===== src/rtl/cpu_pkg.sv =====
// Shared encodings for the multicycle controller: FSM states, instruction type/function
// codes, PC source and ALU operation selects, and the decoded instruction class.
package cpu_pkg;

    typedef enum logic [2:0] {
        ST_FETCH  = 3'd0,
        ST_DECODE = 3'd1,
        ST_EXEC   = 3'd2,
        ST_MEM    = 3'd3,
        ST_WB     = 3'd4,
        ST_FAULT  = 3'd5
    } state_e;

    localparam logic [1:0] TYPE_R = 2'b00;
    localparam logic [1:0] TYPE_J = 2'b01;
    localparam logic [1:0] TYPE_I = 2'b10;
    localparam logic [1:0] TYPE_S = 2'b11;

    localparam logic [4:0] FR_AND  = 5'd0;
    localparam logic [4:0] FR_ADD  = 5'd1;
    localparam logic [4:0] FR_SUB  = 5'd2;
    localparam logic [4:0] FR_CMP  = 5'd3;
    localparam logic [4:0] FJ_J    = 5'd0;
    localparam logic [4:0] FJ_JAL  = 5'd1;
    localparam logic [4:0] FI_ANDI = 5'd0;
    localparam logic [4:0] FI_ADDI = 5'd1;
    localparam logic [4:0] FI_LW   = 5'd2;
    localparam logic [4:0] FI_SW   = 5'd3;
    localparam logic [4:0] FI_BEQ  = 5'd4;
    localparam logic [4:0] FS_SLL  = 5'd0;
    localparam logic [4:0] FS_SLR  = 5'd1;
    localparam logic [4:0] FS_SLLV = 5'd2;
    localparam logic [4:0] FS_SLRV = 5'd3;

    typedef enum logic [1:0] {
        PC_PLUS4  = 2'd0,
        PC_BRANCH = 2'd1,
        PC_JUMP   = 2'd2,
        PC_STACK  = 2'd3
    } pc_src_e;

    typedef enum logic [2:0] {
        ALU_AND = 3'd0,
        ALU_ADD = 3'd1,
        ALU_SUB = 3'd2,
        ALU_SLL = 3'd3,
        ALU_SLR = 3'd4
    } alu_op_e;

    typedef enum logic [2:0] {
        CL_ALU = 3'd0,
        CL_LW  = 3'd1,
        CL_SW  = 3'd2,
        CL_BEQ = 3'd3,
        CL_J   = 3'd4,
        CL_JAL = 3'd5
    } class_e;

endpackage


===== src/rtl/multicycle_control_if.sv =====
// Controller <-> decoder/datapath signal bundle. The master side is the controller;
// the slave side is the decoder, datapath, memory and return stack.
interface multicycle_control_if;
    logic [1:0] Type;
    logic [4:0] Func;
    logic       Stop;
    logic       zero;
    logic       mem_ready;
    logic       stack_full;
    logic       stack_empty;
    logic [2:0] state;
    logic       ir_write;
    logic       pc_write;
    logic [1:0] pc_src;
    logic [2:0] alu_op;
    logic       alu_src_imm;
    logic       shamt_reg;
    logic       mem_read;
    logic       mem_write;
    logic       reg_write;
    logic       wb_mem;
    logic       push;
    logic       pop;
    logic       illegal;

    modport master (
        input  Type, Func, Stop, zero, mem_ready, stack_full, stack_empty,
        output state, ir_write, pc_write, pc_src, alu_op, alu_src_imm, shamt_reg,
        output mem_read, mem_write, reg_write, wb_mem, push, pop, illegal
    );

    modport slave (
        output Type, Func, Stop, zero, mem_ready, stack_full, stack_empty,
        input  state, ir_write, pc_write, pc_src, alu_op, alu_src_imm, shamt_reg,
        input  mem_read, mem_write, reg_write, wb_mem, push, pop, illegal
    );
endinterface


===== src/rtl/control_classify.sv =====
// Combinational instruction classifier: Type/Func to legality, execution class and
// the ALU controls used during EXEC.
module control_classify
    import cpu_pkg::*;
(
    input  logic [1:0] type_i,
    input  logic [4:0] func_i,
    output logic       legal_o,
    output class_e     class_o,
    output alu_op_e    alu_op_o,
    output logic       alu_src_imm_o,
    output logic       shamt_reg_o
);

    always_comb begin
        legal_o       = 1'b0;
        class_o       = CL_ALU;
        alu_op_o      = ALU_AND;
        alu_src_imm_o = 1'b0;
        shamt_reg_o   = 1'b0;
        case (type_i)
            TYPE_R: begin
                legal_o = (func_i <= FR_CMP);
                case (func_i)
                    FR_ADD:         alu_op_o = ALU_ADD;
                    FR_SUB, FR_CMP: alu_op_o = ALU_SUB;
                    default:        alu_op_o = ALU_AND;
                endcase
            end
            TYPE_J: begin
                legal_o = (func_i <= FJ_JAL);
                class_o = (func_i == FJ_JAL) ? CL_JAL : CL_J;
            end
            TYPE_I: begin
                legal_o       = (func_i <= FI_BEQ);
                alu_src_imm_o = 1'b1;
                case (func_i)
                    FI_ADDI: alu_op_o = ALU_ADD;
                    FI_LW: begin
                        alu_op_o = ALU_ADD;
                        class_o  = CL_LW;
                    end
                    FI_SW: begin
                        alu_op_o = ALU_ADD;
                        class_o  = CL_SW;
                    end
                    FI_BEQ: begin
                        alu_op_o      = ALU_SUB;
                        alu_src_imm_o = 1'b0;
                        class_o       = CL_BEQ;
                    end
                    default: alu_op_o = ALU_AND;
                endcase
            end
            default: begin
                legal_o     = (func_i <= FS_SLRV);
                alu_op_o    = func_i[0] ? ALU_SLR : ALU_SLL;
                shamt_reg_o = func_i[1];
            end
        endcase
    end

endmodule


===== src/rtl/multicycle_control.sv =====
// Multicycle sequencer: FETCH/DECODE/EXEC/MEM/WB with a sticky FAULT state.
// Strobes react to mem_ready/zero/stack status in the same cycle, so they are decoded from state.
module multicycle_control
    import cpu_pkg::*;
(
    input  logic                 clk,
    input  logic                 reset,
    multicycle_control_if.master bus
);

    state_e  state_q, state_d;
    logic    legal;
    class_e  cls;
    alu_op_e cls_alu_op;
    logic    cls_imm;
    logic    cls_shamt;
    logic    last;

    control_classify u_classify (
        .type_i        (bus.Type),
        .func_i        (bus.Func),
        .legal_o       (legal),
        .class_o       (cls),
        .alu_op_o      (cls_alu_op),
        .alu_src_imm_o (cls_imm),
        .shamt_reg_o   (cls_shamt)
    );

    assign bus.state   = state_q;
    assign bus.illegal = (state_q == ST_FAULT);

    always_comb begin
        state_d         = state_q;
        last            = 1'b0;
        bus.ir_write    = 1'b0;
        bus.pc_write    = 1'b0;
        bus.pc_src      = PC_PLUS4;
        bus.alu_op      = ALU_AND;
        bus.alu_src_imm = 1'b0;
        bus.shamt_reg   = 1'b0;
        bus.mem_read    = 1'b0;
        bus.mem_write   = 1'b0;
        bus.reg_write   = 1'b0;
        bus.wb_mem      = 1'b0;
        bus.push        = 1'b0;
        bus.pop         = 1'b0;
        // Outputs are forced quiet while reset is held, even mid-access.
        if (!reset) begin
            case (state_q)
                ST_FETCH: begin
                    bus.mem_read = 1'b1;
                    if (bus.mem_ready) begin
                        bus.ir_write = 1'b1;
                        bus.pc_write = 1'b1;
                        state_d      = ST_DECODE;
                    end
                end
                ST_DECODE: begin
                    if (!legal) begin
                        state_d = ST_FAULT;
                    end else if (cls == CL_J || cls == CL_JAL) begin
                        if (cls == CL_JAL && bus.stack_full) begin
                            state_d = ST_FAULT;
                        end else begin
                            bus.pc_write = 1'b1;
                            bus.pc_src   = PC_JUMP;
                            bus.push     = (cls == CL_JAL);
                            state_d      = ST_FETCH;
                        end
                    end else begin
                        state_d = ST_EXEC;
                    end
                end
                ST_EXEC: begin
                    bus.alu_op      = cls_alu_op;
                    bus.alu_src_imm = cls_imm;
                    bus.shamt_reg   = cls_shamt;
                    case (cls)
                        CL_BEQ: begin
                            last = 1'b1;
                            if (bus.zero) begin
                                bus.pc_write = 1'b1;
                                bus.pc_src   = PC_BRANCH;
                            end
                            state_d = ST_FETCH;
                        end
                        CL_LW, CL_SW: state_d = ST_MEM;
                        default:      state_d = ST_WB;
                    endcase
                end
                ST_MEM: begin
                    bus.mem_read  = (cls == CL_LW);
                    bus.mem_write = (cls != CL_LW);
                    if (bus.mem_ready) begin
                        if (cls == CL_LW) begin
                            state_d = ST_WB;
                        end else begin
                            last    = 1'b1;
                            state_d = ST_FETCH;
                        end
                    end
                end
                ST_WB: begin
                    bus.reg_write = 1'b1;
                    bus.wb_mem    = (cls == CL_LW);
                    last          = 1'b1;
                    state_d       = ST_FETCH;
                end
                ST_FAULT: state_d = ST_FAULT;
                default:  state_d = ST_FAULT;
            endcase
            // Stop return overrides any branch; a pop on an empty stack kills every strobe.
            if (last && bus.Stop) begin
                if (bus.stack_empty) begin
                    state_d       = ST_FAULT;
                    bus.pc_write  = 1'b0;
                    bus.pc_src    = PC_PLUS4;
                    bus.reg_write = 1'b0;
                    bus.mem_read  = 1'b0;
                    bus.mem_write = 1'b0;
                end else begin
                    bus.pc_write = 1'b1;
                    bus.pc_src   = PC_STACK;
                    bus.pop      = 1'b1;
                end
            end
        end
    end

    always_ff @(posedge clk or posedge reset) begin
        if (reset) state_q <= ST_FETCH;
        else       state_q <= state_d;
    end

endmodule


===== src/flat_wrapper.sv =====
// flat-port wrapper written by rule: the top's interface ports become plain ports
module multicycle_control_flat import cpu_pkg::*;
  (clk, reset, bus_Type, bus_Func, bus_Stop, bus_zero, bus_mem_ready, bus_stack_full, bus_stack_empty, bus_state, bus_ir_write, bus_pc_write, bus_pc_src, bus_alu_op, bus_alu_src_imm, bus_shamt_reg, bus_mem_read, bus_mem_write, bus_reg_write, bus_wb_mem, bus_push, bus_pop, bus_illegal);
  multicycle_control_if bus_i ();
  input  logic clk;
  input  logic reset;
  input wire logic [$bits(bus_i.Type)-1:0] bus_Type;
  input wire logic [$bits(bus_i.Func)-1:0] bus_Func;
  input wire logic [$bits(bus_i.Stop)-1:0] bus_Stop;
  input wire logic [$bits(bus_i.zero)-1:0] bus_zero;
  input wire logic [$bits(bus_i.mem_ready)-1:0] bus_mem_ready;
  input wire logic [$bits(bus_i.stack_full)-1:0] bus_stack_full;
  input wire logic [$bits(bus_i.stack_empty)-1:0] bus_stack_empty;
  output wire logic [$bits(bus_i.state)-1:0] bus_state;
  output wire logic [$bits(bus_i.ir_write)-1:0] bus_ir_write;
  output wire logic [$bits(bus_i.pc_write)-1:0] bus_pc_write;
  output wire logic [$bits(bus_i.pc_src)-1:0] bus_pc_src;
  output wire logic [$bits(bus_i.alu_op)-1:0] bus_alu_op;
  output wire logic [$bits(bus_i.alu_src_imm)-1:0] bus_alu_src_imm;
  output wire logic [$bits(bus_i.shamt_reg)-1:0] bus_shamt_reg;
  output wire logic [$bits(bus_i.mem_read)-1:0] bus_mem_read;
  output wire logic [$bits(bus_i.mem_write)-1:0] bus_mem_write;
  output wire logic [$bits(bus_i.reg_write)-1:0] bus_reg_write;
  output wire logic [$bits(bus_i.wb_mem)-1:0] bus_wb_mem;
  output wire logic [$bits(bus_i.push)-1:0] bus_push;
  output wire logic [$bits(bus_i.pop)-1:0] bus_pop;
  output wire logic [$bits(bus_i.illegal)-1:0] bus_illegal;
  assign bus_i.Type = bus_Type;
  assign bus_i.Func = bus_Func;
  assign bus_i.Stop = bus_Stop;
  assign bus_i.zero = bus_zero;
  assign bus_i.mem_ready = bus_mem_ready;
  assign bus_i.stack_full = bus_stack_full;
  assign bus_i.stack_empty = bus_stack_empty;
  assign bus_state = bus_i.state;
  assign bus_ir_write = bus_i.ir_write;
  assign bus_pc_write = bus_i.pc_write;
  assign bus_pc_src = bus_i.pc_src;
  assign bus_alu_op = bus_i.alu_op;
  assign bus_alu_src_imm = bus_i.alu_src_imm;
  assign bus_shamt_reg = bus_i.shamt_reg;
  assign bus_mem_read = bus_i.mem_read;
  assign bus_mem_write = bus_i.mem_write;
  assign bus_reg_write = bus_i.reg_write;
  assign bus_wb_mem = bus_i.wb_mem;
  assign bus_push = bus_i.push;
  assign bus_pop = bus_i.pop;
  assign bus_illegal = bus_i.illegal;
  multicycle_control u_core (.clk(clk), .reset(reset), .bus(bus_i));
endmodule

===== config.mk =====
export PLATFORM = ihp-sg13g2
export DESIGN_NAME = multicycle_control_flat
export DESIGN_NICKNAME = d
export VERILOG_FILES = /design/src/rtl/cpu_pkg.sv /design/src/rtl/multicycle_control_if.sv /design/src/rtl/control_classify.sv /design/src/rtl/multicycle_control.sv /design/src/flat_wrapper.sv
export SDC_FILE = /design/constraint.sdc
export NUM_CORES = 1
export LEC_CHECK = 0
export BUFFER_PORTS_ARGS = -buffer_cell sg13g2_buf_2
export CELL_PAD_IN_SITES_DETAIL_PLACEMENT = 0
export CELL_PAD_IN_SITES_GLOBAL_PLACEMENT = 1
export CORE_AREA = 18 18 81 84
export DETAILED_ROUTE_END_ITERATION = 6
export DIE_AREA = 0 0 99 102
export HOLD_SLACK_MARGIN = 0.12
export PLACE_DENSITY = 0.75
export SYNTH_ARGS = -nofsm -noshare
export SYNTH_HDL_FRONTEND = slang
export SYNTH_SLANG_ARGS = --single-unit

===== constraint.sdc =====
create_clock -name clk -period 1.1 [get_ports clk]
set_input_delay 0.165 -clock clk [delete_from_list [all_inputs] [get_ports clk]]
set_output_delay 0.165 -clock clk [all_outputs]
set_load 0.02 [all_outputs]

Word level (Yosys, flattened, before mapping)
Index checks and enable logic that the tools add are counted.
Cells by class
  $add $sub $neg: 0
  $mul: 0
  div/mod/pow operators: 0
  order comparisons: 3
  equality and inequality tests: 17
  shifts and indexed selects: 0
  muxes and demuxes: 74
  bitwise gates (word level): 0
  reductions and logical operators: 9
Operators with widths (count)
  2-to-1 mux 1 bit: 44
  2-to-1 mux 3 bit: 11
  case mux 3 bit (5 select lines): 1
  2-to-1 mux 2 bit: 7
  equality test 3 x 2 -> 1 bit (second input constant): 4
  equality test 3 bit (second input constant): 4
  case mux 2 bit (2 select lines): 3
  case mux 3 bit (2 select lines): 2
  equality test 5 x 2 -> 1 bit (second input constant): 2
  case mux 3 bit (3 select lines): 1
  equality test 3 x 1 -> 1 bit (second input constant): 2
  case mux 1 bit (3 select lines): 2
  case mux 2 bit (3 select lines): 1
  OR reduction 3 bit: 2
  equality test 5 x 1 -> 1 bit (second input constant): 1
  equality test 5 x 3 -> 1 bit (second input constant): 1
  <= comparator 5 x 1 -> 1 bit (second input constant): 1
  <= comparator 5 x 2 -> 1 bit (second input constant): 1
  <= comparator 5 x 3 -> 1 bit (second input constant): 1
  case mux 1 bit (2 select lines): 2
  OR reduction 2 bit: 2
  zero test 3 bit: 1
  != test 3 x 1 -> 1 bit (second input constant): 1
  equality test 2 x 1 -> 1 bit (second input constant): 1
  4 further kinds: 5
Storage, ports and cells
  register bits: 3
  bits in latches: 0
  memory bits (writable): 0
  memory bits (read-only): 0
  logic and storage cells: 104
  memories kept: 0

Depth between registers and ports, before layout
Gate-level depths: netlist of the first run.
  depth after elaboration: 11
  gate-level depth with buffers: 6
  gate-level depth less buffers: 5

Modules after synthesis
From an unflattened synthesis of the first run, not the netlist that was laid out.
Unflattened totals
  cells, all modules: 119
  area, all modules: 1266.3 um^2
By module, submodules not included
  multicycle_control: times used 1, cells an instance 85, area each 888.9 um^2, seq. area each 147.0 um^2
  control_classify: times used 1, cells an instance 34, area each 377.4 um^2, seq. area each 0.0 um^2

Least setup slack after synthesis of the first run
OpenSTA, ideal clock, no wires.
  kind: reg-to-output
  start point: reg u_core.state_q[2], in the netlist u_core.bus.state[2]
  end point: out bus_pc_write
  arrival: 1116 ps
  setup slack: -181 ps
  stages on the path, launching flop included: 6
  buffers on the path: 0
  cells stage by stage: dfrbpq_1 nand2b_2 nor3_2 a221oi_1 o21ai_1 nand3b_1
Between the ends
  word-level cells in the longest chain between the ends: 6
Ends and longest elaborated chain
  start: declaration: RTL line multicycle_control.sv:11  | state_e state_q, state_d;
  start signal: assignment: RTL line multicycle_control.sv:132  | else state_q <= state_d;
  equality test 3 bit / equality test 3 x 2 -> 1 bit (equally long branches): RTL line multicycle_control.sv:49  | case (state_q)
  case mux 1 bit (3 select lines): RTL line multicycle_control.sv:49
  2-to-1 mux 1 bit: RTL line multicycle_control.sv:48  | if (!reset) begin
  logical AND 1 bit: RTL line multicycle_control.sv:113  | if (last && bus.Stop) begin
  2-to-1 mux 1 bit (*): RTL line multicycle_control.sv:113
  2-to-1 mux 1 bit (*): RTL line multicycle_control.sv:48
  end: declaration: RTL line flat_wrapper.sv:16  | output wire logic [$bits(bus_i.pc_write)-1:0] bus_pc_write;
Every way passes the cells marked *; elsewhere a longest branch is shown, timed or not. The select of a mux whose other input is x is not followed.

Final worst setup path of the first run
  start point: in bus_Func[3]
  end point: out bus_pc_write
Between the ends
  word-level cells in the longest chain between the ends: 11
Ends and longest elaborated chain
  start: declaration: RTL line flat_wrapper.sv:8  | input wire logic [$bits(bus_i.Func)-1:0] bus_Func;
  equality test 5 x 3 -> 1 bit, or another cell as far along: RTL line control_classify.sv:37  | case (func_i)
  case mux 2 bit (3 select lines) / 2-to-1 mux 1 bit (equally long branches): RTL line control_classify.sv:37, control_classify.sv:32
  case mux 3 bit (2 select lines): RTL line control_classify.sv:21  | case (type_i)
  equality test 3 bit / equality test 3 x 1 -> 1 bit (equally long branches): RTL line multicycle_control.sv:61, multicycle_control.sv:62, multicycle_control.sv:95
  logical AND 1 bit / 2-to-1 mux 1 bit (equally long branches): RTL line multicycle_control.sv:62, multicycle_control.sv:95
  2-to-1 mux 1 bit, on equally long branches: RTL line multicycle_control.sv:62, multicycle_control.sv:94
  2-to-1 mux 1 bit / case mux 1 bit (3 select lines) (equally long branches): RTL line multicycle_control.sv:61, multicycle_control.sv:49
  2-to-1 mux 1 bit, on equally long branches: RTL line multicycle_control.sv:59, multicycle_control.sv:48
  case mux 1 bit (3 select lines) / logical AND 1 bit (equally long branches): RTL line multicycle_control.sv:49, multicycle_control.sv:113
  2-to-1 mux 1 bit (*): RTL line multicycle_control.sv:113
  2-to-1 mux 1 bit (*): RTL line multicycle_control.sv:48
Marks and branches as above.

==> flow_summary.yaml, run 1 <==
power_and_ir_drop:
  p_sw_share_pct: 37.8
  p_int_uw: 427
  p_sw_uw: 260
  power_density_nw_per_um2: 324
  p_leak_uw: 0.130
  power_frac_comb_pct: 59.7
  seq_power_share_pct: 27.0
  peakVddDrop_uv: 1780
  power_frac_clock_pct: 13.2
setup_path:
  worstPathArrival_ps: 1100
  crit_type: "in2out"
  critPathCaptureType: "output port"
  path_max_fanout: 3
  cp.required_ps: 940
  crit_chain: "buf_16 > nor3_2 > nand4_1 > a221oi_1 > buf_2 > o21ai_1 > nand3b_1 > buf_2"
  critPathBufInv: 3
  max_stage_delay_ps: 200
  critPathLaunchType: "primary input"
  timing.rr.start: "u_core.bus.state[0]$_DFFE_PP0N_"
  crit_path_start: "bus_Func[3]"
  cpLargestDelayFamily: "simple AND/OR/NAND/NOR gates"
  crit_slowest_cell: "a221oi_1"
  crit_top_cell: "buf_2"
clocking:
  cts_tree: "built"
  clockBufferDepth: 2
  cts_buffers: 3
  h-tree-depth: 1
  cts-root-buf: "buf_2"
  clk_pin_slew_worst_paths_ps: 30
  hold_buffers: 0
  cts_num_sinks: 3
  insertion_delay_ps: 130
drt:
  wl_metal3_um: 1720
  dr.max_layer_used: "Metal4"
  vias: 1057
  metal2_length_um: 2160
  routed_wl_um: 4080
  viasPerCell: 5.68
  wire_per_inst_um: 21.9
  drtIter0Drc: 130
  metal4_length_um: 202
  first_pass_iters: 4
  drc: 0
  ant_nets: 0
placed_design:
  placed_cell_area_sq_um: 1640
  port_buffers: 32
  gp_congestion: 0.507
  place_hpwl_um: 3140
  place_ws_ps: -170
grt:
  grt.total_usage_pct: 5.35
  antenna_found_initial: 0
  grt_pass1_wl_um: 6030
  grt_overflow: 0
  grt_max_degree: 9
  first_global_vias: 1001
timing:
  finalSetupTns_ps: -746
  slew_violations: 0
  fin_crit_ps: 1260
  hold_viol: 0
  final.period_utilization_pct: 115
  finalSetupViolations: 7
  skew_ps: 0.458
  relSlewSlack_pct: 92.3
  worst_pin_slew_ps: 192
  rsz0062_at_grt: "true"
  layout_setup_ws_ps: -164
  fmax_ghz: 0.791
  drv_fanout: 0
final_layout:
  multiInputGateArea_sq_um: 918
  antennaDiodeCount: 0
  seqCellArea_sq_um: 151
  nets: 201
  area_growth_pct: 98.1
  largest_reg_flops: 3
  fillers: 262
  drive_above_1_share_pct: 40.9
  postLayoutCellArea_sq_um: 2120
synth:
  yosys.area.top_type_share_pct: 13.7
  synth_common_cells: "inv_1, nor2_1, nor3_1, a21oi_1, nand2_1"
  synth_most_common_cell: "inv_1"
  syn_area_per_cell_sq_um: 10.8
  synthCells: 99
  ys_seq_elements: 3
  synth-main-ff-cell: "dfrbpq_1"
  synth_nets: 113
  ys_types: 28
  yosysWarnings: 1
  yosysTopAreaCell: "dfrbpq_1"
  synth_area_leaders: "dfrbpq_1, nor3_1, nor2_1"
  synth_area_sq_um: 1070
  ys_seq_area_share_pct: 13.7
floorplan:
  die-width_um: 99
  die_y_um: 102
  coreArea_sq_um: 4010
  num_tap_cells: 0
  start_util_pct: 26.7
  die_area_sq_um: 10100
  io_pins: 33
  num_rows: 17
run:
  cap_viol_max_count: 0
status:
  outcome: "finished with violations"
  failed_checks: "negative setup slack"
hold_path:
  min_from: "bus_mem_ready"
  hp-class: "in2reg"
-- worst reg2reg max path, delay by kind of cell (launching register included) --
family / cells / stage delay (ps)
compound gates: 3 / 420
flops: 1 / 220
buf+inv: 2 / 170
simple gates: 1 / 50
-- routing by layer --
| metal | GRT usage (%) | vias up |
|---|---|---|
| Metal1 | - | 536 |
| Metal4 | 0 | 0 |
| Metal3 | 7.99 | 48 |
| Metal2 | 14.0 | 473 |
| Metal5 | 0 | - |
-- worst paths after layout --
check / endpoint / slack (ps) / depth (start not counted)
worst max-delay path: bus_pc_write / -160 / 8
worst min-delay path: u_core.bus.state[0]$_DFFE_PP0N_ / 360 / 4
worst max register to register: u_core.bus.state[2]$_DFFE_PP0N_ / 120 / 6
worst min register to register: u_core.bus.state[0]$_DFFE_PP0N_ / 470 / 3
max in group asynchronous: u_core.bus.state[1]$_DFFE_PP0N_ / 690 / 3
min in group asynchronous: u_core.bus.state[2]$_DFFE_PP0N_ / 390 / 3
-- power by group through the flow --
stage,Clock [uW],Sequential (uW),Combinational (uW)
after CTS,93.8,185,338
after floorplan,0,195,154
after global routing,97.7,188,439
after global placement,0,188,287
final,91.0,186,410
after detailed placement,0,190,295
-- final cells by class --
class | instances | area share, %
Clock buffer | 3 | 1.28
Clock inverter | 1 | 0.257
Inverter | 12 | 3.25
Multi-Input combinational cell | 81 | 43.3
Sequential cell | 3 | 7.10
Timing Repair Buffer | 86 | 44.8
-- kinds of logic after synthesis --
logic type | synth area share, %
simple gates | 54.8
compound gates | 21.9
buf+inv | 9.66
flops | 13.7
-- per-stage QoR --
step                cells  hold slack, ps  util, %  power, uW
floorplan              99             331        -        350
CTS                   179             347     46.2        617
global placement      169             476     41.0        475
global route          186             410     52.9        725
detailed placement    169             488     41.0        485
finish                186             362     52.9        687
-- cell usage in the layout (no fill, tap or decap), drive strengths merged --
master,synthesis,layout
o21ai,6,6
nor3,12,12
nand4,4,4
a21oi,7,7
or4,1,1
nand2,7,7
buf,3,89
or3,1,1
nor2,9,9
nand3,5,5
a22oi,3,3
dfrbpq,3,3
and3,1,1
and4,1,1
a221oi,4,4
a21o,2,2
nand2b,7,7
nor2b,2,2
nand3b,2,2
nor4,4,4
inv,12,13
or2,1,1
and2,2,2
-- timing repair --
action | in CTS | in global routing
endpoints found under the setup margin | 12 | 17
resized for setup | 15 | 26
pin swaps | 7 | 17
gates cloned | 0 | 0
setup buffers | 6 | 8
(Power assumes the default switching activity.)
==> inputs of run 2 (changes only) <==
--- a/config.mk
+++ b/config.mk
@@ -12,7 +12,7 @@
 export DETAILED_ROUTE_END_ITERATION = 6
 export DIE_AREA = 0 0 99 102
 export HOLD_SLACK_MARGIN = 0.12
-export PLACE_DENSITY = 0.75
+export PLACE_DENSITY_LB_ADDON = 0.1
 export SYNTH_ARGS = -nofsm -noshare
 export SYNTH_HDL_FRONTEND = slang
 export SYNTH_SLANG_ARGS = --single-unit
==> constraint.sdc (replaced) <==
create_clock -name clk -period 1.4 [get_ports clk]
set_input_delay 0.21 -clock clk [delete_from_list [all_inputs] [get_ports clk]]
set_output_delay 0.21 -clock clk [all_outputs]
set_load 0.02 [all_outputs]
==> flow_summary.yaml, run 2 (same netlist as run 1, synthesis figures left out) <==
setup_path:
  crit_slowest_cell: "nand3_1"
  crit_chain: "buf_16 > nor3_2 > buf_1 > buf_1 > buf_1 > buf_1 > nand3_1 > nor2_2 > a21oi_1 > nor3_1 > buf_2"
  cp.required_ps: 1190
  path_max_fanout: 3
  max_stage_delay_ps: 130
  crit_type: "in2out"
  worstPathArrival_ps: 1190
  critPathCaptureType: "output port"
  crit_top_cell: "buf_1"
  critPathLaunchType: "primary input"
placed_design:
  port_buffers: 32
  place_ws_ps: -50.5
  gp_congestion: 0.524
  dpl.cell_count: 147
  place_hpwl_um: 2890
floorplan:
  start_util_pct: 26.7
  num_rows: 17
  io_pins: 33
  num_tap_cells: 0
  coreArea_sq_um: 4010
  die_area_sq_um: 10100
  die-width_um: 99
  die_y_um: 102
final_layout:
  most-common-layout-cells: "buf_2, buf_1, inv_1"
  seqCellArea_sq_um: 151
  fillers: 299
  layout_commonest_cell: "buf_2"
  multiInputGateArea_sq_um: 846
  nets: 184
  layout.cells.non_filler: 169
  area_growth_pct: 62.2
  drive_above_1_share_pct: 32.5
  antennaDiodeCount: 0
  largest_reg_flops: 3
timing:
  worst_pin_slew_ps: 226
  layout_setup_ws_ps: -2.64
  rsz0062_at_grt: "true"
  skew_ps: 0.277
  finalSetupViolations: 1
  fmax_ghz: 0.713
  hold_viol: 0
  final.period_utilization_pct: 100
  fin_crit_ps: 1400
  slew_violations: 0
  drv_fanout: 0
  relSlewSlack_pct: 91.0
grt:
  first_global_vias: 933
  grt_pass1_wl_um: 5700
  grt_max_degree: 9
  grt_overflow: 0
  grt.total_usage_pct: 5.04
  antenna_found_initial: 0
power_and_ir_drop:
  power_frac_clock_pct: 16.3
  p_int_uw: 276
  p_sw_uw: 178
  p_sw_share_pct: 39.2
  seq_power_share_pct: 32.8
  power_density_nw_per_um2: 262
  peakVddDrop_uv: 774
  power_frac_comb_pct: 51.0
  p_leak_uw: 0.143
drt:
  drc: 0
  drtIter0Drc: 32
  routed_wl_um: 3810
  vias: 923
  wire_per_inst_um: 22.6
  first_pass_iters: 4
  ant_nets: 0
  viasPerCell: 5.46
clocking:
  clockBufferDepth: 2
  clk_pin_slew_worst_paths_ps: 30
  cts_tree: "built"
  cts-root-buf: "buf_2"
  cts_buffers: 3
  insertion_delay_ps: 140
  h-tree-depth: 1
  hold_buffers: 0
  cts_num_sinks: 3
hold_path:
  hp-class: "in2reg"
status:
  failed_checks: "negative setup slack"
  outcome: "finished with violations"
run:
  cap_viol_max_count: 0
-- run 2: cell count changes in the layout (fill, tap and decap cells not counted), moves of 3 or more --
cell and change:
nand2_1 +3, nor3_2 -3, nor3_1 +3, buf_16 -3
buf_1 -9, nand2_2 -3, buf_8 -4
-- run 2: power groups by stage --
stage,clock network (uW),logic [uW],registers [uW]
after CTS,75.7,214,148
after global placement,0,211,148
after global routing,85.1,254,150
after floorplan,0,121,152
after detailed placement,0,212,147
final,73.9,232,149
-- run 2: timing repair --
item                       in CTS  in global routing
setup buffers                   7                 13
setup endpoints to repair       3                 11
pin swaps                       3                  7
resized for setup               2                  9
-- run 2: layout make-up --
class	instances	area share (%)
Sequential cell	3	8.67
Timing Repair Buffer	69	36.9
Clock buffer	3	1.57
Clock inverter	1	0.313
Inverter	12	3.87
Multi-Input combinational cell	81	48.7
-- run 2: worst paths after layout --
kind	startpoint	to	slack, ps	depth (start not counted)
max	bus_Func[4]	bus_mem_read	-3	11
min	bus_mem_ready	u_core.bus.state[0]$_DFFE_PP0N_	390	4
max reg2reg	u_core.bus.state[2]$_DFFE_PP0N_	u_core.bus.state[2]$_DFFE_PP0N_	320	7
min reg2reg	u_core.bus.state[0]$_DFFE_PP0N_	u_core.bus.state[0]$_DFFE_PP0N_	410	2
max in group asynchronous	reset	u_core.bus.state[1]$_DFFE_PP0N_	940	3
min in group asynchronous	reset	u_core.bus.state[0]$_DFFE_PP0N_	440	3
-- run 2: per-layer routing --
layer   track usage (%)  wire length, um  vias to the layer above
Metal1                -                -                      501
Metal2             13.2             2240                      409
Metal3             7.54             1540                       13
Metal4                0               34                        0
Metal5                0                0                        -
-- run 2: stage by stage --
step | instance area, sq um | hold slack (ps) | TNS (ps) | util (%) | total power, uW
floorplan | 1070 | 376 | 0 | - | 272
global placement | 1460 | 455 | 0 | 36.5 | 359
detailed placement | 1460 | 444 | -77.3 | 36.5 | 359
CTS | 1570 | 379 | -1.90 | 39.1 | 438
global route | 1740 | 384 | -274 | 43.3 | 490
finish | 1740 | 390 | -2.64 | 43.3 | 455
-- run 2: worst max-delay path: cells and delay by family --
family          cells  cell delay, ps
simple gates        4             410
compound gates      1              70
buf+inv             6             500
==> inputs of run 3 (changes only) <==
--- a/config.mk
+++ b/config.mk
@@ -13,6 +13,7 @@
 export DIE_AREA = 0 0 99 102
 export HOLD_SLACK_MARGIN = 0.12
 export PLACE_DENSITY_LB_ADDON = 0.1
+export RECOVER_POWER = 25
 export SYNTH_ARGS = -nofsm -noshare
 export SYNTH_HDL_FRONTEND = slang
 export SYNTH_SLANG_ARGS = --single-unit
==> flow_summary.yaml, run 3 (same netlist as run 1, synthesis figures left out) <==
final_layout:
  nets: 184
  postLayoutCellArea_sq_um: 1730
  area_growth_pct: 61.9
  layout_commonest_cell: "buf_2"
  antennaDiodeCount: 0
  drive_above_1_share_pct: 31.4
  final_util_pct: 43.2
  largest_reg_flops: 3
  most-common-layout-cells: "buf_2, buf_1, inv_1"
clocking:
  cts_buffers: 3
  cts_num_sinks: 3
  clockBufferDepth: 2
  clk_pin_slew_worst_paths_ps: 30
  hold_buffers: 0
  insertion_delay_ps: 140
  cts-root-buf: "buf_2"
  h-tree-depth: 1
  cts_tree: "built"
floorplan:
  die_y_um: 102
  die-width_um: 99
  start_util_pct: 26.7
  num_tap_cells: 0
  coreArea_sq_um: 4010
  die_area_sq_um: 10100
  io_pins: 33
  num_rows: 17
timing:
  slew_violations: 0
  worst_pin_slew_ps: 235
  relSlewSlack_pct: 90.6
  rsz0062_at_grt: "true"
  hold_viol: 0
  finalSetupViolations: 1
  fin_crit_ps: 1410
  final.period_utilization_pct: 100
  whs_ps: 388
  skew_ps: 1.22
  layout_setup_ws_ps: -6.37
  drv_fanout: 0
  fmax_ghz: 0.711
grt:
  grt_max_degree: 9
  first_global_vias: 933
  grt.total_usage_pct: 5.04
  grt_pass1_wl_um: 5700
  grt_overflow: 0
  antenna_found_initial: 0
status:
  outcome: "finished with violations"
  failed_checks: "negative setup slack"
hold_path:
  hp-class: "in2reg"
drt:
  vias: 931
  drc: 0
  viasPerCell: 5.51
  first_pass_iters: 4
  routed_wl_um: 3810
  drtIter0Drc: 44
  wire_per_inst_um: 22.5
  ant_nets: 0
power_and_ir_drop:
  power_density_nw_per_um2: 263
  peakVddDrop_uv: 775
  total_power_uw: 455
  p_leak_uw: 0.143
setup_path:
  worstPathArrival_ps: 1200
  path_max_fanout: 3
  crit_type: "in2out"
  critPathLaunchType: "primary input"
  critPathCaptureType: "output port"
  cp.required_ps: 1190
placed_design:
  gp_congestion: 0.524
  port_buffers: 32
  placed_cell_area_sq_um: 1460
  place_hpwl_um: 2890
  place_ws_ps: -50.5
run:
  cap_viol_max_count: 0
[run 3: cell count changes in the layout (fill, tap and decap cells not counted)]
cell   delta
buf_1     +2
buf_2     -2
[run 3: worst max-delay path, cell delays in order]
cell,delay [ps]
buf_16,60
nor3_2,110
buf_1,100
buf_1,80
buf_1,80
buf_1,70
nand3_1,130
nor2_2,90
a21oi_1,70
nor3_1,80
buf_2,120
[run 3: area by class of cell]
cell class	count	area (sq um)
fill	298	2280
multi-input combinational	81	846
clock inverter	1	5.44
sequential	3	151
timing repair buffer	69	637
clock buffer	3	27.2
inverter	12	67.1
[run 3: worst paths after layout]
kind                                            startpoint                         endpoint  slack (ps)  cells after the start
min in group asynchronous                            reset  u_core.bus.state[2]$_DFFE_PP0N_         440                      3
min                                          bus_mem_ready  u_core.bus.state[0]$_DFFE_PP0N_         390                      4
min reg2reg                u_core.bus.state[0]$_DFFE_PP0N_  u_core.bus.state[0]$_DFFE_PP0N_         400                      2
max in group asynchronous                            reset  u_core.bus.state[1]$_DFFE_PP0N_         940                      3
max reg2reg                u_core.bus.state[2]$_DFFE_PP0N_  u_core.bus.state[2]$_DFFE_PP0N_         320                      7
max                                            bus_Func[4]                     bus_mem_read          -6                     11
[run 3: through the flow]
stage / setup TNS, ps / instances
after floorplan: 0 / 99
after global placement: 0 / 147
after detailed placement: -77.3 / 147
after CTS: -1.90 / 158
after global routing: -274 / 169
final: -6.37 / 169
[run 3: per-layer routing]
layer   global-route usage, %  wire (um)  vias to the layer above
Metal1                      -          -                      502
Metal2                   13.2       2240                      415
Metal3                   7.54       1530                       14
Metal4                      0         34                        0
Metal5                      0          0                        -
[run 3: timing repair]
action	4_1_cts	5_1_grt
cloned	0	0
resized for setup	2	9
setup buffers	7	13
setup endpoints to repair	3	11
pin swaps	3	7
[run 3: where the power goes]
part	internal [uW]	switching [uW]
sequential	134	15.0
clock	43.9	30.3
combinational	98.3	134
